[src/rtl/vector_square_iter_if.sv]
// Handshake bundle for vector_square_iter: operand vector in, square vector out.
// Carries the per-lane ovf flags only when VECTOR_SQUARE_OVF_EN is defined.
interface vector_square_iter_if #(
  parameter int WIDTH = 24,
  parameter int LANES = 2
);
  logic                       in_valid;
  logic                       in_ready;
  logic [LANES*WIDTH-1:0]     in_data;
  logic                       out_valid;
  logic                       out_ready;
  logic [LANES*2*WIDTH-1:0]   out_data;
`ifdef VECTOR_SQUARE_OVF_EN
  logic [LANES-1:0]           ovf;

  modport master (
    output in_valid, in_data, out_ready,
    input  in_ready, out_valid, out_data, ovf
  );

  modport slave (
    input  in_valid, in_data, out_ready,
    output in_ready, out_valid, out_data, ovf
  );
`else
  modport master (
    output in_valid, in_data, out_ready,
    input  in_ready, out_valid, out_data
  );

  modport slave (
    input  in_valid, in_data, out_ready,
    output in_ready, out_valid, out_data
  );
`endif
endinterface

[src/rtl/vector_square_iter.sv]
// Multi-lane bit-serial squarer: one multiplier bit per clock, all lanes in lockstep.
// Optional per-lane overflow flags (square wider than WIDTH bits) under VECTOR_SQUARE_OVF_EN.
module vector_square_iter #(
  parameter int WIDTH  = 24,
  parameter int LANES  = 2,
  parameter int SIGNED = 1
) (
  input  logic                  clk,
  input  logic                  rst_n,
  vector_square_iter_if.slave   bus
);
  localparam int CW = (WIDTH > 2) ? $clog2(WIDTH) : 1;
  localparam int PW = 2 * WIDTH;

  typedef enum logic [1:0] {
    IDLE = 2'd0,
    BUSY = 2'd1,
    DONE = 2'd2
  } state_t;

  state_t          state_reg;
  state_t          state_next;
  logic [CW-1:0]   cnt_reg;
  logic            in_ready_int;
  logic            out_valid_int;
  logic            accept;
  logic            last_bit;
  logic            busy_step;
  logic            finish;
  logic            release_out;
  logic [LANES*PW-1:0] out_flat;

  assign last_bit    = (cnt_reg == CW'(WIDTH - 1));
  assign accept      = in_ready_int && bus.in_valid;
  assign busy_step   = (state_reg == BUSY);
  assign finish      = busy_step && last_bit;
  assign release_out = (state_reg == DONE) && bus.out_ready;

  always_ff @(posedge clk or negedge rst_n) begin
    if (!rst_n) begin
      state_reg <= IDLE;
    end else begin
      state_reg <= state_next;
    end
  end

  always_comb begin
    state_next = state_reg;
    case (state_reg)
      IDLE:    if (accept)       state_next = BUSY;
      BUSY:    if (last_bit)     state_next = DONE;
      DONE:    if (bus.out_ready) state_next = IDLE;
      default: state_next = IDLE;
    endcase
  end

  // in_ready is gated by rst_n so it reads 0 while reset is held, even though state is IDLE.
  always_comb begin
    in_ready_int  = 1'b0;
    out_valid_int = 1'b0;
    case (state_reg)
      IDLE:    in_ready_int  = rst_n;
      DONE:    out_valid_int = 1'b1;
      default: ;
    endcase
  end

  assign bus.in_ready  = in_ready_int;
  assign bus.out_valid = out_valid_int;
  assign bus.out_data  = out_flat;

  always_ff @(posedge clk or negedge rst_n) begin
    if (!rst_n) begin
      cnt_reg <= '0;
    end else if (accept || finish) begin
      cnt_reg <= '0;
    end else if (busy_step) begin
      cnt_reg <= cnt_reg + 1'b1;
    end
  end

`ifdef VECTOR_SQUARE_OVF_EN
  logic [LANES-1:0] ovf_flat;
  assign bus.ovf = ovf_flat;
`endif

  generate
    for (genvar gi = 0; gi < LANES; gi++) begin : g_lane
      logic [WIDTH-1:0] operand;
      logic [WIDTH-1:0] mag_in;
      logic [WIDTH-1:0] mag_reg;
      logic [PW-1:0]    acc_reg;
      logic [PW-1:0]    res_reg;
      logic [PW-1:0]    addend;
      logic [PW-1:0]    acc_sum;

      assign operand = bus.in_data[gi*WIDTH +: WIDTH];
      // Negating the most negative value wraps to 2^(WIDTH-1), which is the correct unsigned magnitude.
      assign mag_in  = ((SIGNED != 0) && operand[WIDTH-1]) ? (~operand + 1'b1) : operand;
      assign addend  = mag_reg[cnt_reg] ? ({{WIDTH{1'b0}}, mag_reg} << cnt_reg) : '0;
      assign acc_sum = acc_reg + addend;

      always_ff @(posedge clk or negedge rst_n) begin
        if (!rst_n) begin
          mag_reg <= '0;
          acc_reg <= '0;
        end else if (accept) begin
          mag_reg <= mag_in;
          acc_reg <= '0;
        end else if (busy_step) begin
          acc_reg <= last_bit ? '0 : acc_sum;
        end
      end

      // The final partial product is folded in on the same edge that enters DONE.
      always_ff @(posedge clk or negedge rst_n) begin
        if (!rst_n) begin
          res_reg <= '0;
        end else if (finish) begin
          res_reg <= acc_sum;
        end else if (release_out) begin
          res_reg <= '0;
        end
      end

      assign out_flat[gi*PW +: PW] = res_reg;

`ifdef VECTOR_SQUARE_OVF_EN
      logic ovf_reg;

      always_ff @(posedge clk or negedge rst_n) begin
        if (!rst_n) begin
          ovf_reg <= 1'b0;
        end else if (finish) begin
          ovf_reg <= |acc_sum[PW-1:WIDTH];
        end else if (release_out) begin
          ovf_reg <= 1'b0;
        end
      end

      assign ovf_flat[gi] = ovf_reg;
`endif
    end
  endgenerate
endmodule

[src/flat_wrapper.sv]
// flat-port wrapper written by rule: the top's interface ports become plain ports
module vector_square_iter_flat 
#(
  parameter int WIDTH  = 24,
  parameter int LANES  = 2,
  parameter int SIGNED = 1
)
  (clk, rst_n, bus_in_valid, bus_in_data, bus_out_ready, bus_in_ready, bus_out_valid, bus_out_data);
  vector_square_iter_if #(.WIDTH(WIDTH), .LANES(LANES)) bus_i ();
  input  logic clk;
  input  logic rst_n;
  input wire logic [$bits(bus_i.in_valid)-1:0] bus_in_valid;
  input wire logic [$bits(bus_i.in_data)-1:0] bus_in_data;
  input wire logic [$bits(bus_i.out_ready)-1:0] bus_out_ready;
  output wire logic [$bits(bus_i.in_ready)-1:0] bus_in_ready;
  output wire logic [$bits(bus_i.out_valid)-1:0] bus_out_valid;
  output wire logic [$bits(bus_i.out_data)-1:0] bus_out_data;
  assign bus_i.in_valid = bus_in_valid;
  assign bus_i.in_data = bus_in_data;
  assign bus_i.out_ready = bus_out_ready;
  assign bus_in_ready = bus_i.in_ready;
  assign bus_out_valid = bus_i.out_valid;
  assign bus_out_data = bus_i.out_data;
  vector_square_iter #(.WIDTH(WIDTH), .LANES(LANES), .SIGNED(SIGNED)) u_core (.clk(clk), .rst_n(rst_n), .bus(bus_i));
endmodule
[config.mk]
export PLATFORM = ihp-sg13g2
export DESIGN_NAME = vector_square_iter_flat
export DESIGN_NICKNAME = d
export VERILOG_FILES = /design/src/rtl/vector_square_iter_if.sv /design/src/rtl/vector_square_iter.sv /design/src/flat_wrapper.sv
export SDC_FILE = /design/constraint.sdc
export NUM_CORES = 1
export LEC_CHECK = 0
export BUFFER_PORTS_ARGS = -buffer_cell sg13g2_buf_2
export CELL_PAD_IN_SITES_DETAIL_PLACEMENT = 0
export CELL_PAD_IN_SITES_GLOBAL_PLACEMENT = 1
export CORE_ASPECT_RATIO = 0.6
export CORE_UTILIZATION = 45
export DETAILED_ROUTE_END_ITERATION = 8
export PLACE_DENSITY_LB_ADDON = 0.12
export SLEW_MARGIN = 0
export SYNTH_ARGS = -nofsm -noshare
export SYNTH_HDL_FRONTEND = slang
export SYNTH_SLANG_ARGS = --single-unit
export TNS_END_PERCENT = 5
[constraint.sdc]
create_clock -name clk -period 3.76 [get_ports clk]
set_clock_uncertainty 0.2 [all_clocks]
set_input_delay 0.752 -clock clk [delete_from_list [all_inputs] [get_ports clk]]
set_output_delay 0.752 -clock clk [all_outputs]
set_load 0.01 [all_outputs]
### Yosys cells after proc, flatten, opt, wreduce, memory -nomap -nowiden

Index checks and enable logic that the tools add are counted.

* $add $sub $neg: 5
* $mul: 0
* divide/modulo/power cells: 0
* order comparisons: 1
* eq/ne operators: 6
* shift-type cells: 2
* mux-type cells: 25
* bitwise logic cells: 2
* reduce and logical (&&, ||, !) cells: 9

Operators by type and width (number)
* $mux W48: 11
* $add A48 B48 Y48: 2
* $shl A24 B5 Y48: 2
* $add A24 B1 Y24 const B: 2
* $mux W24: 2
* $not A24 Y24: 2
* $bmux W1 S5: 2
* $mux W5: 2
* $lt A5 B6 Y1 const B: 1
* $mux W2: 3
* $pmux W2 S3: 1
* $reduce_bool A2 Y1: 3
* $add A5 B1 Y5 const B: 1
* $eq A5 B5 Y1 const B: 1
* $mux W1: 4
* $ne A2 B1 Y1 const B: 2
* $logic_and A1 B1 Y1: 3
* $reduce_and A3 Y1: 1
* $eq A2 B1 Y1 const B: 1
* $eq A2 B2 Y1 const B: 1
* $logic_not A2 Y1: 1
* $ne A2 B2 Y1 const B: 1
* $logic_or A1 B1 Y1: 1

* register bits after elaboration: 247
* latch bits: 0
* bits in writable memories: 0
* ROM bits: 0
* logic and storage cells: 58
* memories: 0

### Logic depth before layout (Yosys ltp)

Gate-level depths: netlist of run 1.

* word-level depth: 7
* gate-level depth with buffers: 31

### Least setup slack after synthesis of run 1

Ideal clock, no wire load.

* path kind: register to register
* start point: register u_core.cnt_reg[0]
* end point: register u_core.g_lane[0].acc_reg[47]
* arrival time: 3.381 ns
* required time: 3.443 ns
* slack: 0.062 ns
* cell stages (with the launch flop): 26
* path buffers: 5
* clock period less this slack: 3.698 ns
* cells stage by stage: dfrbpq_1 -> buf_16 -> buf_16 -> mux2_2 -> mux4_1 -> buf_8 -> mux2_1 -> buf_8 -> a221oi_1 -> o21ai_1 -> a22oi_1 -> a21o_2 -> a21o_2 -> nand2_2 -> a221oi_1 -> nand4_1 -> a221oi_1 -> a221oi_1 -> nor4_2 -> a21oi_2 -> nor3_2 -> buf_8 -> o21ai_1 -> o21ai_1 -> a21o_2 -> a21o_1

* cells in the longest elaborated chain, start to end: 7

Ends and longest elaborated chain
* from (decl): line vector_square_iter.sv:23 `logic [CW-1:0] cnt_reg;`
* from (signal assigned): line vector_square_iter.sv:78 `cnt_reg <= cnt_reg + 1'b1;`
* $bmux W1 S5: line vector_square_iter.sv:100 `assign addend = mag_reg[cnt_reg] ? ({{WIDTH{1'b0}}, mag_reg} << cnt_reg) : '0;`
* $mux W1 (not written as such): line vector_square_iter.sv:100
* $mux W48: line vector_square_iter.sv:100
* $add A48 B48 Y48: line vector_square_iter.sv:101 `assign acc_sum = acc_reg + addend;`
* $mux W48 (*): line vector_square_iter.sv:111 `acc_reg <= last_bit ? '0 : acc_sum;`
* $mux W48 (*): line vector_square_iter.sv:110 `end else if (busy_step) begin`
* $mux W48 (*): line vector_square_iter.sv:107 `end else if (accept) begin`
* to (signal assigned): line vector_square_iter.sv:111
* to (decl): line vector_square_iter.sv:92 `logic [PW-1:0] acc_reg;`

Mark *: on every way between the ends. The rest lies on a longest branch, timed or not. The select of a mux whose other input is x is not followed.
A chain may end at the register's enable or synchronous reset.

### Final worst setup path of run 1

* start point: register u_core.cnt_reg[0]
* end point: register u_core.g_lane[0].res_reg[46]

* cells in the longest elaborated chain, start to end: 5

Ends and longest elaborated chain
* $bmux W1 S5: line vector_square_iter.sv:100
* $mux W1 (not written as such): line vector_square_iter.sv:100
* $mux W48: line vector_square_iter.sv:100
* $add A48 B48 Y48: line vector_square_iter.sv:101
* $mux W48: line vector_square_iter.sv:119 `end else if (finish) begin`
* to (signal assigned): line vector_square_iter.sv:120 `res_reg <= acc_sum;`
* to (decl): line vector_square_iter.sv:93 `logic [PW-1:0] res_reg;`

Several ways; a longest one is shown, not always the timed one. The select of a mux whose other input is x is not followed.

==> results of run 1 <==
through the flow:
step	worst slack (ns)	power (mW)	instances	util, %	setup TNS [ns]
2_1_floorplan	0.0621	13.1	2853	-	0
3_3_place_gp	-0.469	17.0	3402	50.2	-13.66
3_5_place_dp	-0.548	17.2	3402	50.2	-19.97
4_1_cts	-0.248	19.9	3466	52.9	-4.43
5_1_grt	-0.644	21.4	3475	53.0	-23.34
6_report	-0.354	20.2	3475	53.0	-8.62
synth_stat cells:
| master | instances |
|---|---|
| mux2_2 | 1 |
| buf_1 | 307 |
| inv_4 | 1 |
| mux2_1 | 98 |
| nand2_2 | 4 |
| a21oi_2 | 3 |
| buf_4 | 12 |
| and3_1 | 22 |
| a21o_2 | 3 |
| nand3_1 | 50 |
| nand3b_1 | 17 |
| or2_1 | 29 |
| nor2b_1 | 67 |
| nor4_2 | 4 |
| inv_1 | 127 |
| xnor2_1 | 155 |
| xor2_1 | 73 |
| nand4_1 | 21 |
| or3_1 | 16 |
| a22oi_1 | 94 |
| a21o_1 | 60 |
| buf_16 | 4 |
| and4_1 | 8 |
| and2_1 | 91 |
| a221oi_1 | 33 |
| nand2b_2 | 1 |
| a21oi_1 | 124 |
| nand2_1 | 360 |
| nand2b_1 | 32 |
| buf_2 | 50 |
| nor2_1 | 166 |
| nor3_1 | 70 |
| inv_2 | 1 |
| nor3_2 | 2 |
| or4_1 | 6 |
| mux4_1 | 61 |
| nor4_1 | 23 |
| dfrbpq_1 | 247 |
| o21ai_1 | 392 |
| buf_8 | 18 |
power breakdown:
group / switching [mW] / total (mW) / internal [mW]
Sequential: 0.744 / 5.75 / 5.01
Clock: 0.873 / 2.46 / 1.59
Combinational: 6.52 / 12.0 / 5.46
path summary, 6_finish.rpt:
| kind | startpoint | end | slack [ns] | depth (start not counted) |
|---|---|---|---|---|
| min reg2reg | u_core.g_lane[0].res_reg[43] | u_core.g_lane[0].res_reg[43] | 0.08 | 2 |
| max in group asynchronous | rst_n | u_core.g_lane[1].acc_reg[40] | 1.34 | 6 |
| min | u_core.g_lane[0].res_reg[43] | u_core.g_lane[0].res_reg[43] | 0.08 | 2 |
| max reg2reg | u_core.cnt_reg[0] | u_core.g_lane[0].res_reg[46] | -0.35 | 24 |
| min in group asynchronous | rst_n | u_core.g_lane[1].res_reg[1] | 0.82 | 2 |
| max | u_core.cnt_reg[0] | u_core.g_lane[0].res_reg[46] | -0.35 | 24 |
area by class of cell:
cell class / instances / share of cell area [%]
inverter: 129 / 1.55
timing repair buffer: 971 / 17.5
clock inverter: 1 / 0.0119
clock buffer: 41 / 4.06
sequential: 247 / 26.4
multi-input combinational: 2086 / 50.4
kinds of logic after synthesis:
family          count (synthesis)  share of synthesized area (%)
mux                           160                           10.5
simple gates                  989                           21.6
compound gates                709                           17.9
xor+xnor                      228                           8.45
flops                         247                           30.9
buf+inv                       520                           10.6
repair_timing:
action                                  4_1_cts  5_1_grt
pin swaps                                    40       23
gates resized for setup                      52       13
cloned                                        0        0
endpoints found under the setup margin       69       79
setup buffers                                22        9
worst reg2reg max path: stages, from the launching register on:
cell	delay, ns
dfrbpq_2	0.24
buf_4	0.15
buf_2	0.14
mux4_1	0.30
and2_1	0.12
buf_1	0.07
mux4_1	0.28
xnor2_1	0.13
and3_1	0.10
a221oi_1	0.23
nor3_2	0.10
and4_1	0.10
and3_1	0.09
a221oi_1	0.12
nand4_1	0.23
a221oi_1	0.27
a221oi_1	0.10
nor4_2	0.19
a21oi_2	0.07
nor3_2	0.11
buf_2	0.12
a21o_1	0.07
nand4_1	0.16
xnor2_1	0.18
o21ai_1	0.11
per-layer routing:
layer   GRT usage [%]  up-vias
Metal1              -    11100
Metal4         0.0422       27
Metal2           22.4    10200
Metal3           25.3      507
Metal5         0.0872        -
==> results by group, run 1 <==
GRT
  • Antenna violations before repair: 0
  • Remaining Overflow, GRT: 0
  • Gr usage total: 12.1%
  • First-pass GRT wire length: 157 mm
  • Pin count of the biggest net entering global routing: 9
  • Vias in the first global route: 22700

Detailed routing
  • Final antenna-violating net count: 0
  • Metal4 WL: 2.26 mm
  • Drt total wl: 104 mm
  • Remaining DRCs: 0
  • Post-DR wirelength/cell: 30.0 µm
  • Via/cell ratio: 6.29
  • Highest metal used: Metal5
  • First-pass DRT Iterations: 5
  • Metal2 wire length: 42.7 mm
  • DRT iter0 DRCs: 1271
  • Vias: 21900
  • Metal3 routed WL: 58.9 mm

Synthesis
  • Syn Inst Count: 2853
  • Post-synthesis net count: 2905
  • Synth area leaders: dfrbpq_1, o21ai_1, nand2_1, mux4_1, xnor2_1
  • Post-synth top area share: 30.9%
  • Largest area contributor in the netlist: dfrbpq_1
  • Synth warnings: 1
  • Distinct cells, synth: 40
  • Mean Syn Cell Area: 13.7 µm²
  • Register area share after synthesis: 30.9%
  • Post-Syn Area: 39200 µm²
  • #FFs+latches synth: 247

STA
  • Pins Over Slew Limit: 0
  • Max-fanout violation count: 0
  • Fmax: 0.243 GHz
  • Hold_ws: 0.0796 ns
  • Setup WS post-layout: -0.354 ns
  • Worst slew pin tran: 0.655 ns
  • Final critical-path required period: 4.11 ns
  • Final setup fails: 46
  • Fin crit share: 109%
  • Final hold violation count: 0
  • RSZ-0062 raised after global routing: yes
  • Max-slew headroom: 73.9%

Floorplanning
  • N_taps: 0
  • Top-Level Pins: 150
  • Initial Util: 45.4%
  • Core Footprint: 86300 µm²
  • Die Ht: 264 µm
  • Site row count: 60
  • Die width: 416 µm
  • DIE AREA: 110000 µm²

Clock tree
  • Root Driver: buf_16
  • Max Root-Sink Buffers: 3
  • Clk slew on worst S/H paths: 0.03 ns
  • H-tree depth: 3
  • Clock Latency Late Sink: 0.27 ns
  • Total CTS buffers: 40
  • # clock sinks: 247
  • CTS tree: done
  • CTS hold repair buffers: 0

Final layout
  • Antenna diodes: 0
  • Filler cells: 5089
  • Most frequent cells in the layout: buf_1, o21ai_1, nand2_1
  • Commonest non-fill, non-tap cell in the layout: buf_1
  • Area of the multi-input gates: 23100 µm²
  • Fin area: 45800 µm²
  • Layout Area Growth over Synthesis: 16.8%
  • Layout cell share with drive strength beyond 1: 10.6%
  • Nets@finish: 3527
  • Register area: 12100 µm²

Critical path
  • WP data required: 3.69 ns
  • CP Buf/Inv Count: 4
  • Crit path kind: reg2reg
  • Critical path peak fanout: 8
  • CP Capture Type: register
  • Crit-path max cell delay: 0.30 ns
  • Slowest-stage cell, CP: mux4_1
  • Worst-path cell chain: buf_4 -> buf_2 -> mux4_1 -> and2_1 -> buf_1 -> mux4_1 -> xnor2_1 -> and3_1 -> a221oi_1 -> nor3_2 -> and4_1 -> and3_1 -> a221oi_1 -> nand4_1 -> a221oi_1 -> a221oi_1 -> nor4_2 -> a21oi_2 -> nor3_2 -> buf_2 -> a21o_1 -> nand4_1 -> xnor2_1 -> o21ai_1
  • CP most frequent cell: a221oi_1
  • Crit path DAT: 4.05 ns
  • Crit path max-delay family: simple AND/OR/NAND/NOR gates
  • CP Launch Type: register

Power
  • Worst VDD drop: 0.0186 V
  • Power Dens Cells: 441 nW/µm²
  • Leak Pwr: 2780 nW

Run status
  • Status: complete, but fails checks
  • Failing checks: negative setup slack

Job
  • Max_cap viols: 0

Placed design
  • DP Area: 43300 µm²
  • Port bufs: 149
  • Final HPWL DP: 86.6 mm
  • GPL Wtd Cong: 0.561

Worst hold path
  • Worst hold path class: reg2reg
Power figures use the tool's default switching activity.
==> inputs of run 2 (changes only) <==
CORE_ASPECT_RATIO = unset   (was 0.6)
==> run 2 against run 1 <==
  * The flow still finishes with violations (negative setup slack)
  * Sequential share of layout area rose by 0.25 points
  * Worst hold slack got worse by 0.0017 ns
  * Cell count fell by 2.3%
  * Wire length fell by 8.2%
  * Die area fell by 0.62%
  * Cell area fell by 0.96%
  * Core utilization fell by 0.18 points
  * Maximum frequency rose by 4.6%
  * Register-to-register slack improved by 0.18 ns
==> results by group, run 2 (synthesized netlist as in run 1, its figures left out) <==
Run status
  • Status: complete, but fails checks
  • Failing checks: negative setup slack

Final layout
  • Antenna diodes: 0 (unchanged)
  • Nets@finish: 3447 (-2.3%)
  • Layout Area Growth over Synthesis: 15.7%
  • Filler cells: 5025 (-1.3%)
  • Commonest non-fill, non-tap cell in the layout: buf_1
  • Most frequent cells in the layout: buf_1, o21ai_1, nand2_1
  • Layout cell share with drive strength beyond 1: 11.8% (+1.2 points)

Clock tree
  • Total CTS buffers: 40 (unchanged)
  • Root Driver: buf_16
  • Max Root-Sink Buffers: 3 (unchanged)
  • CTS tree: done
  • # clock sinks: 247 (unchanged)
  • Clock Latency Late Sink: 0.28 ns (about the same)
  • H-tree depth: 3 (unchanged)
  • Clk slew on worst S/H paths: 0.03 ns (about the same)

Floorplanning
  • Core Footprint: 85800 µm² (-0.63%)
  • Site row count: 77 (+28%)
  • Initial Util: 45.7% (+0.29 points)
  • Top-Level Pins: 150 (unchanged)
  • Die Ht: 330 µm (+25%)
  • N_taps: 0 (unchanged)
  • DIE AREA: 109000 µm² (-0.62%)
  • Die width: 330 µm (-21%)

STA
  • RSZ-0062 raised after global routing: yes
  • Setup WS post-layout: -0.175 ns (+0.180 ns)
  • Max-slew headroom: 77.8% (+3.9 points)
  • Max-fanout violation count: 0 (unchanged)
  • Fin crit share: 105% (-4.8 points)
  • Final hold violation count: 0 (unchanged)
  • Pins Over Slew Limit: 0 (unchanged)
  • Fmax: 0.254 GHz (+4.6%)
  • Final setup fails: 30 (-35%)
  • Final critical-path required period: 3.93 ns (-0.180 ns)
  • Worst slew pin tran: 0.557 ns (-0.0978 ns)
  • TNS Setup: -2.68 ns (+5.94 ns)

GRT
  • Pin count of the biggest net entering global routing: 9 (unchanged)
  • Gr usage total: 11.3% (-0.83 points)
  • Remaining Overflow, GRT: 0 (unchanged)
  • Antenna violations before repair: 0 (unchanged)
  • First-pass GRT wire length: 146 mm (-6.7%)
  • Vias in the first global route: 21700 (-4.6%)

Detailed routing
  • Final antenna-violating net count: 0 (unchanged)
  • Remaining DRCs: 0 (unchanged)
  • Drt total wl: 95.6 mm (-8.2%)
  • Vias: 21500 (-1.8%)
  • Via/cell ratio: 6.33 (+0.53%)
  • DRT iter0 DRCs: 1349 (+6.1%)
  • First-pass DRT Iterations: 7 (+2)
  • Post-DR wirelength/cell: 28.1 µm (-6.1%)

Critical path
  • CP Launch Type: register
  • CP startpoint: u_core.cnt_reg[0]
  • Slowest-stage cell, CP: mux4_1
  • WP data required: 3.71 ns (+0.02 ns)
  • Worst r2r src: u_core.cnt_reg[0]
  • CP Buf/Inv Count: 4 (unchanged)
  • CP most frequent cell: a221oi_1
  • CP Capture Point: u_core.g_lane[0].acc_reg[41]
  • Crit path DAT: 3.89 ns (-0.16 ns)
  • RR Endpoint: u_core.g_lane[0].acc_reg[41]
  • CP Capture Type: register
  • Crit-path max cell delay: 0.26 ns (-0.04 ns)
  • Crit path kind: reg2reg
  • Cell depth of the worst flop-to-flop path: 24 (unchanged)
  • Critical path peak fanout: 7 (-1)
  • Reg2reg setup slack: -0.17 ns (+0.18 ns)
  • Worst path depth: 24 (unchanged)
  • Worst-path cell chain: buf_8 -> buf_16 -> mux2_1 -> mux4_1 -> mux2_2 -> a221oi_1 -> o21ai_1 -> nand3b_1 -> a21o_2 -> a21o_2 -> nand2_2 -> a221oi_1 -> nand4_1 -> a221oi_1 -> buf_2 -> a221oi_1 -> nor4_2 -> buf_2 -> o21ai_1 -> o21ai_1 -> nand2_1 -> xor2_1 -> and2_1 -> mux2_1
  • Crit path max-delay family: compound AO/OA/AOI/OAI gates

Power
  • Leak Pwr: 2770 nW (-0.21%)
  • Worst VDD drop: 0.0128 V (-31%)
  • Total power: 19.6 mW (-2.8%)
  • Power Dens Cells: 433 nW/µm² (-1.9%)

Worst hold path
  • Worst hold path class: reg2reg

Placed design
  • Final HPWL DP: 77.9 mm (-10%)
  • GPL Wtd Cong: 0.534 (-4.8%)
  • Port bufs: 149 (unchanged)

Job
  • Max_cap viols: 0 (unchanged)
==> run 2: final cells by class <==
cell class | count | area, µm² | share of cell area, %
Clock buffer | 41 | 1860 | 4.10
Timing Repair Buffer | 891 | 7470 | 16.5
Multi-Input combinational cell | 2086 | 23200 | 51.1
Clock inverter | 1 | 5.44 | 0.0120
Sequential cell | 247 | 12100 | 26.7
Inverter | 129 | 711 | 1.57
==> run 2: where the power goes <==
| group | switching, mW | total, mW | internal, mW |
|---|---|---|---|
| Combinational | 6.09 | 11.4 | 5.33 |
| Sequential | 0.778 | 5.79 | 5.01 |
| Clock | 0.827 | 2.42 | 1.59 |
==> run 2: timing repair <==
action | in CTS | in global routing
gates resized for setup | 55 | 49
gates cloned | 0 | 0
endpoints found under the setup margin | 47 | 65
hold buffers | 0 | 0
setup buffers | 46 | 17
pin swaps | 45 | 53
==> run 2: routing by layer <==
layer   track usage [%]  vias up  routed length [µm]
Metal1                -    11000                   -
Metal2             25.5     9884               45200
Metal3             19.8      625               46300
Metal4            0.214        6                4020
Metal5           0.0222        -                  55
==> run 2: worst register-to-register path: stages (launching register included) <==
cell and delay, ns:
dfrbpq_2 0.25, buf_8 0.11, buf_16 0.07, mux2_1 0.17, mux4_1 0.26, mux2_2 0.18
a221oi_1 0.25, o21ai_1 0.15, nand3b_1 0.08, a21o_2 0.12, a21o_2 0.11, nand2_2 0.08
a221oi_1 0.18, nand4_1 0.23, a221oi_1 0.18, buf_2 0.13, a221oi_1 0.06, nor4_2 0.19
buf_2 0.13, o21ai_1 0.10, o21ai_1 0.11, nand2_1 0.08, xor2_1 0.16, and2_1 0.13
mux2_1 0.09
==> run 2: worst min-delay path by stage <==
stage	start	to	slack, ns	cells after the start
2_1_floorplan	u_core.g_lane[1].acc_reg[0]	u_core.g_lane[1].acc_reg[0]	0.08	2
3_3_place_gp	u_core.g_lane[1].res_reg[28]	u_core.g_lane[1].res_reg[28]	0.07	2
3_5_place_dp	u_core.g_lane[1].res_reg[34]	u_core.g_lane[1].res_reg[34]	0.08	2
4_1_cts	u_core.g_lane[0].res_reg[3]	u_core.g_lane[0].res_reg[3]	0.08	2
5_1_grt	u_core.g_lane[1].res_reg[33]	u_core.g_lane[1].res_reg[33]	0.09	2
6_report	u_core.g_lane[1].res_reg[34]	u_core.g_lane[1].res_reg[34]	0.08	2
==> run 2: stage by stage <==
step / utilization [%] / std cells / instance area, µm² / worst slack [ns] / hold slack, ns
after floorplan: - / 2853 / 39200 / 0.0621 / 0.0785
after global placement: 49.5 / 3291 / 42500 / -0.222 / 0.0707
after detailed placement: 49.5 / 3291 / 42500 / -0.324 / 0.0751
after CTS: 52.5 / 3379 / 45000 / -0.0936 / 0.0821
after global routing: 52.9 / 3395 / 45300 / -0.407 / 0.0926
final: 52.9 / 3395 / 45300 / -0.175 / 0.0778
==> inputs of run 3 (changes only) <==
CORE_ASPECT_RATIO = 1.75   (was unset)
==> run 3 against run 2 <==
  * First-iteration DRC count rose by 21%
  * Global-route usage rose by 0.22 points
  * Largest power group unchanged
  * Critical endpoint is now u_core.g_lane[1].res_reg[47]
  * Sequential power fell by 1%
  * Via count rose by 3.9%
  * Critical path type unchanged
  * The flow still finishes with violations (negative setup slack)
  * Clock power barely moved
  * Critical path depth rose by 7
  * Largest cell class unchanged
  * Sequential share of layout area fell by 0.37 points
  * Setup slack improved by 0.019 ns
  * Cell count rose by 1.9%
  * Die area rose by 0.75%
  * Clock-buffer cell count did not move
==> results by group, run 3 (synthesized netlist as in run 1, its figures left out) <==
Run status
  • Status: complete, but fails checks
  • Failing checks: negative setup slack

Detailed routing
  • Vias: 22300 (+3.9%)
  • Drt total wl: 98.8 mm (+3.4%)
  • DRT iter0 DRCs: 1629 (+21%)
  • Post-DR wirelength/cell: 28.6 µm (+1.4%)
  • Remaining DRCs: 0 (unchanged)
  • Via/cell ratio: 6.45 (+1.9%)
  • Final antenna-violating net count: 0 (unchanged)
  • First-pass DRT Iterations: 5 (-2)

Critical path
  • Worst r2r src: u_core.cnt_reg[0]
  • Slowest-stage cell, CP: mux4_1
  • Crit path kind: reg2reg
  • CP most frequent cell: buf_1
  • RR Endpoint: u_core.g_lane[1].res_reg[47]
  • CP Capture Type: register
  • Reg2reg setup slack: -0.16 ns (+0.02 ns)
  • Crit path DAT: 3.87 ns (-0.02 ns)
  • CP Launch Type: register
  • WP data required: 3.72 ns (about the same)
  • Critical path peak fanout: 6 (-1)
  • CP startpoint: u_core.cnt_reg[0]
  • Crit-path max cell delay: 0.24 ns (-0.02 ns)
  • Cell depth of the worst flop-to-flop path: 31 (+29%)

STA
  • Fin crit share: 104% (-0.51 points)
  • Final critical-path required period: 3.92 ns (-0.0193 ns)
  • Worst slew pin tran: 0.604 ns (+0.0473 ns)
  • Final hold violation count: 0 (unchanged)
  • Pins Over Slew Limit: 0 (unchanged)
  • Max-slew headroom: 75.9% (-1.9 points)
  • Fmax: 0.255 GHz (+0.49%)
  • Setup WS post-layout: -0.155 ns (+0.0193 ns)
  • Max-fanout violation count: 0 (unchanged)
  • Final setup fails: 34 (+13%)
  • RSZ-0062 raised after global routing: yes
  • Hold_ws: 0.0790 ns (+0.00120 ns)

Floorplanning
  • DIE AREA: 110000 µm² (+0.75%)
  • Core Footprint: 85900 µm² (+0.11%)
  • Initial Util: 45.6% (-0.048 points)
  • Die Ht: 425 µm (+29%)
  • Die width: 258 µm (-22%)
  • Top-Level Pins: 150 (unchanged)
  • Site row count: 102 (+32%)
  • N_taps: 0 (unchanged)

Placed design
  • Port bufs: 149 (unchanged)
  • GPL Wtd Cong: 0.555 (+3.9%)
  • Final HPWL DP: 80.8 mm (+3.7%)

Clock tree
  • H-tree depth: 3 (unchanged)
  • Max Root-Sink Buffers: 3 (unchanged)
  • # clock sinks: 247 (unchanged)
  • Clk slew on worst S/H paths: 0.03 ns (about the same)
  • Clock Latency Late Sink: 0.29 ns (about the same)
  • Total CTS buffers: 40 (unchanged)
  • Root Driver: buf_16
  • CTS hold repair buffers: 0 (unchanged)
  • CTS tree: done

Power
  • P_sw: 7.81 mW (+1.4%)
  • Total power: 19.9 mW (+1.2%)
  • Power Dens Cells: 432 nW/µm² (-0.25%)
  • Reg power frac: 28.8% (-0.7 points)
  • Pint: 12.0 mW (+0.98%)
  • Worst VDD drop: 0.0231 V (+80%)
  • Leak Pwr: 2750 nW (-0.97%)
  • Clock power share: 12.3% (about the same)
  • Gate power share: 58.9% (+0.7 points)
  • Sw frac: 39.3% (+0.11 points)

Final layout
  • Nets@finish: 3512 (+1.9%)
  • Register area: 12100 µm² (about the same)
  • Area of the multi-input gates: 23200 µm² (about the same)
  • Fin util: 53.6% (+0.69 points)
  • Commonest non-fill, non-tap cell in the layout: buf_1
  • Layout Area Growth over Synthesis: 17.3%
  • Antenna diodes: 0 (unchanged)
  • Most frequent cells in the layout: buf_1, o21ai_1, nand2_1
  • Filler cells: 5018 (-0.14%)
  • Layout cell share with drive strength beyond 1: 11.7% (-0.018 points)

Worst hold path
  • WHS Endpoint: u_core.g_lane[1].res_reg[19]
  • Hold Path Depth: 2 (unchanged)
  • Hold_sp: u_core.g_lane[1].res_reg[19]
  • Worst hold path class: reg2reg

GRT
  • Antenna violations before repair: 0 (unchanged)
  • Pin count of the biggest net entering global routing: 9 (unchanged)
  • First-pass GRT wire length: 149 mm (+1.8%)
  • Remaining Overflow, GRT: 0 (unchanged)
  • Gr usage total: 11.5% (+0.22 points)
  • Vias in the first global route: 21300 (-1.8%)

Job
  • Max_cap viols: 0 (unchanged)
==> run 3: cell types whose count changed in the layout (fill, tap and decap cells not counted), sizes merged <==
cell	before	now
buf	932	997
==> run 3: cell type report <==
class,instances,share of cell area (%)
Multi-Input combinational cell,2086,50.4
Clock buffer,41,4.04
Sequential cell,247,26.3
Timing Repair Buffer,956,17.7
Clock inverter,1,0.0118
Inverter,129,1.54
==> run 3: timing repair <==
item / CTS / global route
setup buffers: 83 / 51
gates resized for setup: 45 / 55
pin swaps: 53 / 67
setup endpoints to repair: 49 / 65
cloned: 0 / 0
==> run 3: power groups by stage <==
stage          registers [mW]  clock network, mW  logic (mW)
6_report                 5.72               2.44        11.7
5_1_grt                  5.84               2.56        12.8
4_1_cts                  5.73               2.46        11.4
3_5_place_dp             5.74                  0        11.1
3_3_place_gp             5.71                  0        10.9
2_1_floorplan            5.29                  0        7.84
==> run 3: critical path: cells and delay by family (launching register included) <==
kind / cells / cell delay, ns
simple gates: 4 / 0.43
buf+inv: 12 / 0.98
compound gates: 12 / 1.47
mux: 3 / 0.53
flops: 1 / 0.20
==> run 3: how the worst max path moves through the flow <==
stage                                   endpoint  slack [ns]  cells past startpoint
floorplan           u_core.g_lane[0].acc_reg[47]        0.06                     25
global placement    u_core.g_lane[1].acc_reg[43]       -0.19                     28
detailed placement  u_core.g_lane[1].res_reg[47]       -0.30                     28
CTS                 u_core.g_lane[1].acc_reg[11]       -0.05                     39
global route        u_core.g_lane[1].res_reg[47]       -0.38                     33
finish              u_core.g_lane[1].res_reg[47]       -0.16                     31
==> run 3: stage by stage <==
stage / area, µm² / setup TNS [ns] / instances / setup WS, ns
2_1_floorplan: 39200 / 0 / 2853 / 0.0621
3_3_place_gp: 42700 / -2.71 / 3300 / -0.191
3_5_place_dp: 42700 / -6.47 / 3301 / -0.305
4_1_cts: 45400 / -0.342 / 3425 / -0.0514
5_1_grt: 46000 / -12.11 / 3460 / -0.384
6_report: 46000 / -2.72 / 3460 / -0.155
==> run 3: metal layers <==
| metal | GRT usage, % | vias up | wire length (µm) |
|---|---|---|---|
| Metal1 | - | 11100 | - |
| Metal2 | 30.2 | 10300 | 52800 |
| Metal3 | 16.2 | 903 | 38600 |
| Metal4 | 0.719 | 10 | 7270 |
| Metal5 | 0 | - | 46 |
